==> config.mk <==
export PLATFORM = ihp-sg13g2
export DESIGN_NAME = stream_frame_writer_flat
export DESIGN_NICKNAME = d
export VERILOG_FILES = /design/src/rtl/stream_frame_writer_if.sv /design/src/rtl/stream_frame_writer.sv /design/src/flat_wrapper.sv
export SDC_FILE = /design/constraint.sdc
export NUM_CORES = 1
export LEC_CHECK = 0
export BUFFER_PORTS_ARGS = -buffer_cell sg13g2_buf_2
export CORE_MARGIN = 17
export CORE_UTILIZATION = 25
export DETAILED_ROUTE_END_ITERATION = 8
export PLACE_DENSITY = 0.4
export SETUP_SLACK_MARGIN = 0.02
export SLEW_MARGIN = 20
export SYNTH_ARGS = -nofsm -noshare
export SYNTH_HDL_FRONTEND = slang
export SYNTH_SLANG_ARGS = --single-unit
==> constraint.sdc <==
create_clock -name clk -period 1.5 [get_ports clk]
set_clock_uncertainty 0.15 [all_clocks]
set_input_delay 0.075 -clock clk [delete_from_list [all_inputs] [get_ports clk]]
set_output_delay 0.075 -clock clk [all_outputs]
set_load 0.005 [all_outputs]
==> src/rtl/stream_frame_writer_if.sv <==
// rtl/stream_frame_writer_if.sv - framed valid/ready stream bundle
//
// Purpose: carries one framed input stream into stream_frame_writer.
// Signals:
//   s_valid  beat valid (source)
//   s_ready  beat accepted when s_valid & s_ready (sink)
//   s_sop    first beat of frame (source)
//   s_eop    last beat of frame (source)
//   s_data   beat payload, DATAWIDTH bits (source)
interface stream_frame_writer_if #(
   parameter int DATAWIDTH = 8
);
   logic                 s_valid;
   logic                 s_ready;
   logic                 s_sop;
   logic                 s_eop;
   logic [DATAWIDTH-1:0] s_data;

   modport master (output s_valid, s_sop, s_eop, s_data, input s_ready);
   modport slave  (input s_valid, s_sop, s_eop, s_data, output s_ready);
endinterface

==> src/rtl/stream_frame_writer.sv <==
// rtl/stream_frame_writer.sv - framed stream to async FIFO write-side front end
//
// Purpose: checks frame protocol and length of the incoming stream and drives
// the FIFO controller write command port so that only complete, well-formed
// frames are committed; everything else is aborted and counted.
// Ports:
//   clk, rst_n   write clock, asynchronous active-low reset
//   s            framed input stream (slave side)
//   w_ctrl       FIFO command: 0 NOP, 1 WRITE, 2 COMMIT, 3 ABORT (registered)
//   w_data       RAM write data, valid with WRITE (registered)
//   w_full       FIFO full, sampled at the accepting edge
//   w_error      FIFO controller error
//   last_len     length of the last committed frame
//   frm_cnt      committed frames, wraps
//   drop_cnt     aborted/discarded frames, saturates
//   err          one-cycle pulse on a protocol error
module stream_frame_writer #(
   parameter int DATAWIDTH = 8,
   parameter int ADDRWIDTH = 6,
   parameter int MAXFRAME  = 44,
   parameter int MINFRAME  = 2
) (
   input  logic                 clk,
   input  logic                 rst_n,
   stream_frame_writer_if.slave s,
   output logic [2:0]           w_ctrl,
   output logic [DATAWIDTH-1:0] w_data,
   input  logic                 w_full,
   input  logic                 w_error,
   output logic [ADDRWIDTH:0]   last_len,
   output logic [15:0]          frm_cnt,
   output logic [15:0]          drop_cnt,
   output logic                 err
);

   localparam logic [2:0] S_IDLE = 3'd0;
   localparam logic [2:0] S_RECV = 3'd1;
   localparam logic [2:0] S_DROP = 3'd2;
   localparam logic [2:0] S_CMIT = 3'd3;
   localparam logic [2:0] S_ABRT = 3'd4;

   localparam logic [2:0] C_NOP    = 3'd0;
   localparam logic [2:0] C_WRITE  = 3'd1;
   localparam logic [2:0] C_COMMIT = 3'd2;
   localparam logic [2:0] C_ABORT  = 3'd3;

   localparam logic [ADDRWIDTH:0] MAX_LEN = MAXFRAME[ADDRWIDTH:0];
   localparam logic [ADDRWIDTH:0] MIN_LEN = MINFRAME[ADDRWIDTH:0];
   localparam logic [ADDRWIDTH:0] ONE_LEN = {{ADDRWIDTH{1'b0}}, 1'b1};

   logic [2:0]           state;
   logic [ADDRWIDTH:0]   len;
   logic [ADDRWIDTH:0]   len_inc;
   logic                 abrt_eop;   // aborting beat closed the frame: skip DROP
   logic                 abrt_pend;  // runt: ABORT deferred past its final WRITE
   logic                 accept;
   logic                 abort_now;
   logic                 abort_err;
   logic                 drop_evt;

   assign s.s_ready = (state == S_IDLE) || (state == S_RECV) || (state == S_DROP);
   assign accept    = s.s_valid & s.s_ready;
   assign len_inc   = len + ONE_LEN;

   // Abort decision in RECV. sop outranks FIFO trouble, which outranks
   // oversize; only sop and oversize count as protocol errors.
   always_comb begin
      abort_now = 1'b0;
      abort_err = 1'b0;
      drop_evt  = 1'b0;
      case (state)
         S_IDLE: drop_evt = accept & s.s_sop & s.s_eop & (MINFRAME != 1);
         S_RECV: begin
            if (accept) begin
               abort_now = s.s_sop | w_full | w_error | (len == MAX_LEN);
               abort_err = s.s_sop | (~w_full & ~w_error & (len == MAX_LEN));
            end else begin
               abort_now = w_error;
            end
            drop_evt = abort_now;
         end
         S_ABRT: drop_evt = abrt_pend;
         default: drop_evt = 1'b0;
      endcase
   end

   always_ff @(posedge clk or negedge rst_n) begin
      if (!rst_n) begin
         state     <= S_IDLE;
         len       <= '0;
         abrt_eop  <= 1'b0;
         abrt_pend <= 1'b0;
         w_ctrl    <= C_NOP;
         w_data    <= '0;
         last_len  <= '0;
         frm_cnt   <= '0;
         drop_cnt  <= '0;
         err       <= 1'b0;
      end else begin
         w_ctrl <= C_NOP;
         err    <= 1'b0;
         if (drop_evt && (drop_cnt != 16'hFFFF)) begin
            drop_cnt <= drop_cnt + 16'd1;
         end
         case (state)
            S_IDLE: begin
               if (accept) begin
                  if (!s.s_sop) begin
                     err <= 1'b1;
                  end else if (!s.s_eop || (MINFRAME == 1)) begin
                     w_ctrl <= C_WRITE;
                     w_data <= s.s_data;
                     len    <= ONE_LEN;
                     state  <= s.s_eop ? S_CMIT : S_RECV;
                  end else begin
                     err <= 1'b1;
                  end
               end
            end
            S_RECV: begin
               if (abort_now) begin
                  // ABORT goes out now, in the slot the discarded beat would have used
                  w_ctrl   <= C_ABORT;
                  err      <= abort_err;
                  abrt_eop <= accept & s.s_eop;
                  state    <= S_ABRT;
               end else if (accept) begin
                  w_ctrl <= C_WRITE;
                  w_data <= s.s_data;
                  len    <= len_inc;
                  if (s.s_eop) begin
                     if (len_inc >= MIN_LEN) begin
                        state <= S_CMIT;
                     end else begin
                        abrt_pend <= 1'b1;
                        abrt_eop  <= 1'b1;
                        state     <= S_ABRT;
                     end
                  end
               end
            end
            S_DROP: begin
               if (accept && s.s_eop) begin
                  state <= S_IDLE;
               end
            end
            S_CMIT: begin
               w_ctrl   <= C_COMMIT;
               last_len <= len;
               frm_cnt  <= frm_cnt + 16'd1;
               state    <= S_IDLE;
            end
            S_ABRT: begin
               if (abrt_pend) begin
                  w_ctrl    <= C_ABORT;
                  err       <= 1'b1;
                  abrt_pend <= 1'b0;
               end
               state <= abrt_eop ? S_IDLE : S_DROP;
            end
            default: state <= S_IDLE;
         endcase
      end
   end

endmodule
==> src/flat_wrapper.sv <==
// flat-port wrapper written by rule: the top's interface ports become plain ports
module stream_frame_writer_flat 
#(
   parameter int DATAWIDTH = 8,
   parameter int ADDRWIDTH = 6,
   parameter int MAXFRAME  = 44,
   parameter int MINFRAME  = 2
)
  (clk, rst_n, w_ctrl, w_data, w_full, w_error, last_len, frm_cnt, drop_cnt, err, s_s_valid, s_s_sop, s_s_eop, s_s_data, s_s_ready);
  stream_frame_writer_if #(.DATAWIDTH(DATAWIDTH)) s_i ();
  input  logic clk;
  input  logic rst_n;
  output logic [2:0] w_ctrl;
  output logic [DATAWIDTH-1:0] w_data;
  input  logic w_full;
  input  logic w_error;
  output logic [ADDRWIDTH:0] last_len;
  output logic [15:0] frm_cnt;
  output logic [15:0] drop_cnt;
  output logic err;
  input wire logic [$bits(s_i.s_valid)-1:0] s_s_valid;
  input wire logic [$bits(s_i.s_sop)-1:0] s_s_sop;
  input wire logic [$bits(s_i.s_eop)-1:0] s_s_eop;
  input wire logic [$bits(s_i.s_data)-1:0] s_s_data;
  output wire logic [$bits(s_i.s_ready)-1:0] s_s_ready;
  assign s_i.s_valid = s_s_valid;
  assign s_i.s_sop = s_s_sop;
  assign s_i.s_eop = s_s_eop;
  assign s_i.s_data = s_s_data;
  assign s_s_ready = s_i.s_ready;
  stream_frame_writer #(.DATAWIDTH(DATAWIDTH), .ADDRWIDTH(ADDRWIDTH), .MAXFRAME(MAXFRAME), .MINFRAME(MINFRAME)) u_core (.clk(clk), .rst_n(rst_n), .s(s_i), .w_ctrl(w_ctrl), .w_data(w_data), .w_full(w_full), .w_error(w_error), .last_len(last_len), .frm_cnt(frm_cnt), .drop_cnt(drop_cnt), .err(err));
endmodule
==> results.ini, run 1 <==
[outcome]
status = complete, but fails checks
violations = max-fanout violations, negative setup slack

[grt]
grt_util_all_layers = 0.0475
grt_max_degree = 17
grt_pass1_vias = 2647
grt_overflow = 0
antenna_found_initial = 0
grt_pass1_wl_um = 17500

[setup_path]
worstPathCellList = nor4_2 -> nand4_1 -> a21o_1 -> buf_1 -> buf_8 -> buf_8 -> nand2_2 -> buf_8 -> buf_1 -> o21ai_1 -> and2_1
crit_path_start_kind = flop
cp_data_arrival_time_ps = 1550
reg2reg_slack_ps = -10
crit_start = u_core.len[1]
cpMostUsedCell = buf_8
max_stage_delay_ps = 180
cp.depth = 11
crit_required_ps = 1540
crit_family = simple AND/OR/NAND/NOR gates
crit_buf_inv = 5
crit_end = u_core.abrt_pend
r2r_cells = 11
end_kind = flop
reg2reg_to = u_core.abrt_pend
r2r-start = u_core.len[1]
worstPathMaxFanout = 7
cp_slowest_cell = dfrbpq_1
critPathKind = flop to flop

[power]
total_power_w = 0.00632
p_per_area_mw_per_mm2 = 844
p_leak_nw = 897
ir_worst_vdd_uv = 12800

[sta]
setup_slack_ps = -11.6
min_period_over_period = 1.01
setup_violations = 2
rsz0062_at_grt = true
hold_viol = 0
slew_violations = 0
fin_crit_ps = 1510
max_slew_margin = 0.902
tns_ps = -11.7
fmax_ghz = 0.662
drv_fanout = 1
tightest_slew_ps = 246

[min_path]
holdCritPathClass = input pin to flop

[final_layout]
fill_cells = 1331
final_common_cell = buf_2
synthToLayoutAreaGrowth_pct = 39.7
n_antenna_cell = 0
postLayoutCoreUtil = 0.357
drive_gt1_frac = 0.259
layout_common_cells = buf_2, dfrbpq_1, buf_1, xnor2_1, nand2_1
layout.nets = 451

[yosys]
postSynthAreaPerCell_um2 = 19.2
syn_area_mm2 = 0.00536
ys_seq_area_frac = 0.567
ys_seq_elements = 62
synth_cells = 279
syn_nets = 294
netlist-cell-type-count = 30
yosysWarnings = 1

[drt]
metal4_wirelength_um = 26
drt_iter0_drc = 107
wire_per_inst_um = 25.5
vias = 2441
drc = 0
metal2_length_um = 5950
viasPerCell = 5.60
antenna_left = 0
drt_pass1_iterations = 4
route.metal3.wl_um = 5120
totalWireLength_um = 11100

[run]
cap_violations = 0

[place]
dp_slack_ps = -67.0
place_hpwl_um = 8260
io_buffers = 65
place_congestion = 0.478

[floorplanning]
coreArea_mm2 = 0.0210
die_x_um = 180
start_util = 0.256
nWellTaps = 0
die_h_um = 180
dieArea_mm2 = 0.0325
rows = 38
ios = 67

[clocking]
insertion_delay_ps = 300
cts_buffer_depth = 2
path_clk_slew_ps = 30
htree_levels = 4
cts_root_buf = buf_8
cts_tree = done
clock-sinks = 62
cts_made_buffers = 17

-- how the worst min path moves through the flow --
stage           startpoint                to  slack, ps  depth (start not counted)
6_report            w_full        u_core.err         40                          5
5_1_grt             w_full        u_core.err         30                          5
4_1_cts             w_full        u_core.err         20                          5
3_5_place_dp   s_s_data[3]  u_core.w_data[3]        120                          2
3_3_place_gp   s_s_data[6]  u_core.w_data[6]        120                          2
2_1_floorplan        rst_n   u_core.abrt_eop         20                          0
-- logic make-up after synthesis --
group                     after synthesis  synth area share
other                                   1           0.00136
buffers and inverters                  27            0.0420
muxes                                  15            0.0508
DFF                                    62             0.567
xor gates and xnor gates               30            0.0813
AOI/OAI and AO/OA                      38            0.0694
and+or+nand+nor                       106             0.188
-- flip-flops by register name (all words and copies together) (netlist names) --
| signal | flops |
|---|---|
| u_core.frm_cnt | 16 |
| u_core.drop_cnt | 16 |
| u_core.len | 7 |
| u_core.w_data | 8 |
| u_core.abrt_eop | 1 |
| u_core.err | 1 |
| u_core.state | 3 |
| u_core.last_len | 7 |
| u_core.abrt_pend | 1 |
| u_core.w_ctrl | 2 |
-- stage by stage --
step / instance area (µm²) / std cells / hold WS [ps]
floorplan: 5360 / 279 / 22.0
global placement: 6220 / 384 / 118
detailed placement: 6220 / 384 / 120
CTS: 7370 / 432 / 19.8
global route: 7480 / 436 / 29.7
finish: 7480 / 436 / 36.1
-- routing by layer --
metal | share of wire | track usage
Metal5 | 0 | 0
Metal4 | 0.0023 | 0
Metal3 | 0.46 | 0.0792
Metal2 | 0.54 | 0.115
-- power breakdown --
part | switching (W) | total, W | internal [W]
logic | 0.000558 | 0.00125 | 0.000687
clock network | 0.000615 | 0.00221 | 0.00160
registers | 0.000126 | 0.00286 | 0.00273
-- worst register-to-register path, stage by stage (launching register included) --
cell and delay [ps]:
dfrbpq_1 180, nor4_2 160, nand4_1 170, a21o_1 160
buf_1 100, buf_8 80, buf_8 70, nand2_2 40
buf_8 80, buf_1 80, o21ai_1 70, and2_1 70
-- synthesized netlist by cell type (all sizes together) --
cell	n	area [µm²]
dfrbpq	62	3040
nand2	26	192
xnor2	25	363
o21ai	21	191
nand4	17	185
nand3	16	145
mux2	15	272
buf	14	154
inv	13	70.8
and2	11	99.8
nor2	9	65.3
a21oi	8	72.6
a21o	6	76.2
and3	6	76.2
nand2b	5	45.4
xor2	5	72.6
nor2b	4	36.3
a22oi	3	32.5
nor3	3	27.2
nor4	3	54.4
and4	2	29.0
nand3b	2	25.4
or3	2	25.4
tielo	1	7.26
-- layout make-up --
type                       count  area (µm²)  share of cell area
timing repair buffer         152        1500               0.200
clock inverter                 2        10.9             0.00145
inverter                      13        70.8             0.00945
clock buffer                  17         749               0.100
multi-input combinational    189        2110               0.282
tie                            1        7.26            0.000970
sequential                    62        3040               0.406
-- timing repair --
action | in CTS | in global routing
endpoints found under the hold margin | 17 | 0
hold buffers | 14 | 0
endpoints found under the setup margin | 24 | 45
setup buffers | 15 | 9
resized for setup | 7 | 13
pin swaps | 7 | 11
Power figures use the tool's default switching activity.
==> run 2, diff against run 1 <==
Settings changed: PLACE_DENSITY 0.4 to default, TNS_END_PERCENT from default to 30.
==> results.ini, run 2 (synthesis gave the netlist of run 1 again) <==
[setup_path]
crit_required_ps = 1520
reg2reg_to = u_core.w_data[2]
crit_path_start_kind = flop
cp_data_arrival_time_ps = 1580
r2r_cells = 7
reg2reg_slack_ps = -60
worstPathMaxFanout = 8
r2r-start = u_core.len[1]
end_kind = flop
critPathKind = flop to flop
crit_end = u_core.w_data[2]
crit_start = u_core.len[1]

[place]
place_area_mm2 = 0.00619
place_hpwl_um = 8180
place_congestion = 0.484
io_buffers = 65

[power]
pwr-share-comb = 0.181
p_per_area_mw_per_mm2 = 848
total_power_w = 0.00620
ir_worst_vdd_uv = 14400
seq_power_share = 0.465
clockPowerShare = 0.354
swShare = 0.204
switching_power_w = 0.00126
internal-power_w = 0.00494
p_leak_nw = 903

[floorplanning]
nWellTaps = 0
rows = 38
start_util = 0.256
dieArea_mm2 = 0.0325
ios = 67
die_h_um = 180
die_x_um = 180
coreArea_mm2 = 0.0210

[clocking]
path_clk_slew_ps = 30
insertion_delay_ps = 290
clock-sinks = 62
cts_tree = done
cts_root_buf = buf_8
cts_buffer_depth = 2
cts_made_buffers = 17
htree_levels = 4

[drt]
drc = 0
drt_pass1_iterations = 5
wire_per_inst_um = 25.1
totalWireLength_um = 10700
drt_iter0_drc = 74
vias = 2405
antenna_left = 0
viasPerCell = 5.66

[min_path]
hold_depth = 1
holdCritPathClass = flop to flop

[final_layout]
n_antenna_cell = 0
layout.nets = 440
final_common_cell = buf_2
fin_area_mm2 = 0.00732
top_regs = u_core.drop_cnt (16), u_core.frm_cnt (16), u_core.w_data (8)
layout_common_cells = buf_2, dfrbpq_1, buf_1, xnor2_1, nand2_1
synthToLayoutAreaGrowth_pct = 36.6
drive_gt1_frac = 0.245
postLayoutCoreUtil = 0.349

[sta]
fin_crit_ps = 1560
fmax_ghz = 0.643
max_slew_margin = 0.902
rsz0062_at_grt = true
setup_slack_ps = -56.1
tightest_slew_ps = 245
min_period_over_period = 1.04
hold_viol = 0
slew_violations = 0
drv_fanout = 1
setup_violations = 15

[grt]
grt_max_degree = 17
antenna_found_initial = 0
grt_util_all_layers = 0.0460
grt_overflow = 0
grt_pass1_wl_um = 16900
grt_pass1_vias = 2498

[outcome]
violations = max-fanout violations, negative setup slack
status = complete, but fails checks

[run]
cap_violations = 0

==> run 2: changes by cell type in the layout (fill, tap and decap cells not counted), sizes merged <==
cell,previous run,this run
dlygate4sd3,14,15
buf,155,143
==> run 2: per-stage QoR <==
| stage | hold WS, ps | setup slack [ps] | TNS, ps | std cells |
|---|---|---|---|---|
| global route | 140 | -168 | -3490 | 425 |
| finish | 128 | -56.1 | -437 | 425 |
| global placement | 120 | -4.18 | -12.0 | 378 |
| floorplan | 22.0 | 58.4 | 0 | 279 |
| CTS | 134 | -25.7 | -96.5 | 426 |
| detailed placement | 118 | -93.2 | -1070 | 378 |
==> run 2: how the worst min path moves through the flow <==
stage	startpoint	endpoint	slack, ps
global route	u_core.frm_cnt[15]	u_core.frm_cnt[15]	140
global placement	u_core.frm_cnt[15]	u_core.frm_cnt[15]	120
CTS	u_core.frm_cnt[15]	u_core.frm_cnt[15]	130
detailed placement	s_s_data[0]	u_core.w_data[0]	120
floorplan	rst_n	u_core.abrt_eop	20
finish	u_core.frm_cnt[15]	u_core.frm_cnt[15]	130
==> run 2: area by class of cell <==
class                      count  area, µm²
clock buffer                  17        749
clock inverter                 2       10.9
fill                        1351      13600
inverter                      13       70.8
multi-input combinational    189       2100
sequential                    62       3040
tie                            1       7.26
timing repair buffer         141       1330
==> run 2: what timing repair did <==
| action | 4_1_cts | 5_1_grt |
|---|---|---|
| gates cloned | 0 | 0 |
| setup buffers | 15 | 3 |
| endpoints found under the hold margin | 18 | 0 |
| gates resized for setup | 1 | 6 |
| setup endpoints to repair | 30 | 40 |
| hold buffers | 15 | 0 |
| pin swaps | 8 | 9 |
==> run 2: power groups by stage <==
stage	sequential, W	combinational, W	clock (W)
CTS	0.00289	0.00112	0.00223
global route	0.00292	0.00124	0.00230
global placement	0.00289	0.00104	0
floorplan	0.00289	0.000570	0
detailed placement	0.00290	0.00105	0
finish	0.00288	0.00112	0.00220
==> run 2: worst max-delay path, cell delays in order, from the launching register on <==
cell      delay [ps]
dfrbpq_2         180
nor4_2           160
nand4_1          180
a21o_1           180
buf_1             80
a22oi_1          200
buf_8            150
mux2_1           160
==> run 2: routing by layer <==
layer | global-route usage | vias to the layer above | wire length [µm]
Metal1 | - | 1306 | -
Metal2 | 0.124 | 1062 | 6100
Metal3 | 0.0662 | 37 | 4410
Metal4 | 0.000823 | 0 | 169
Metal5 | 0 | - | 0
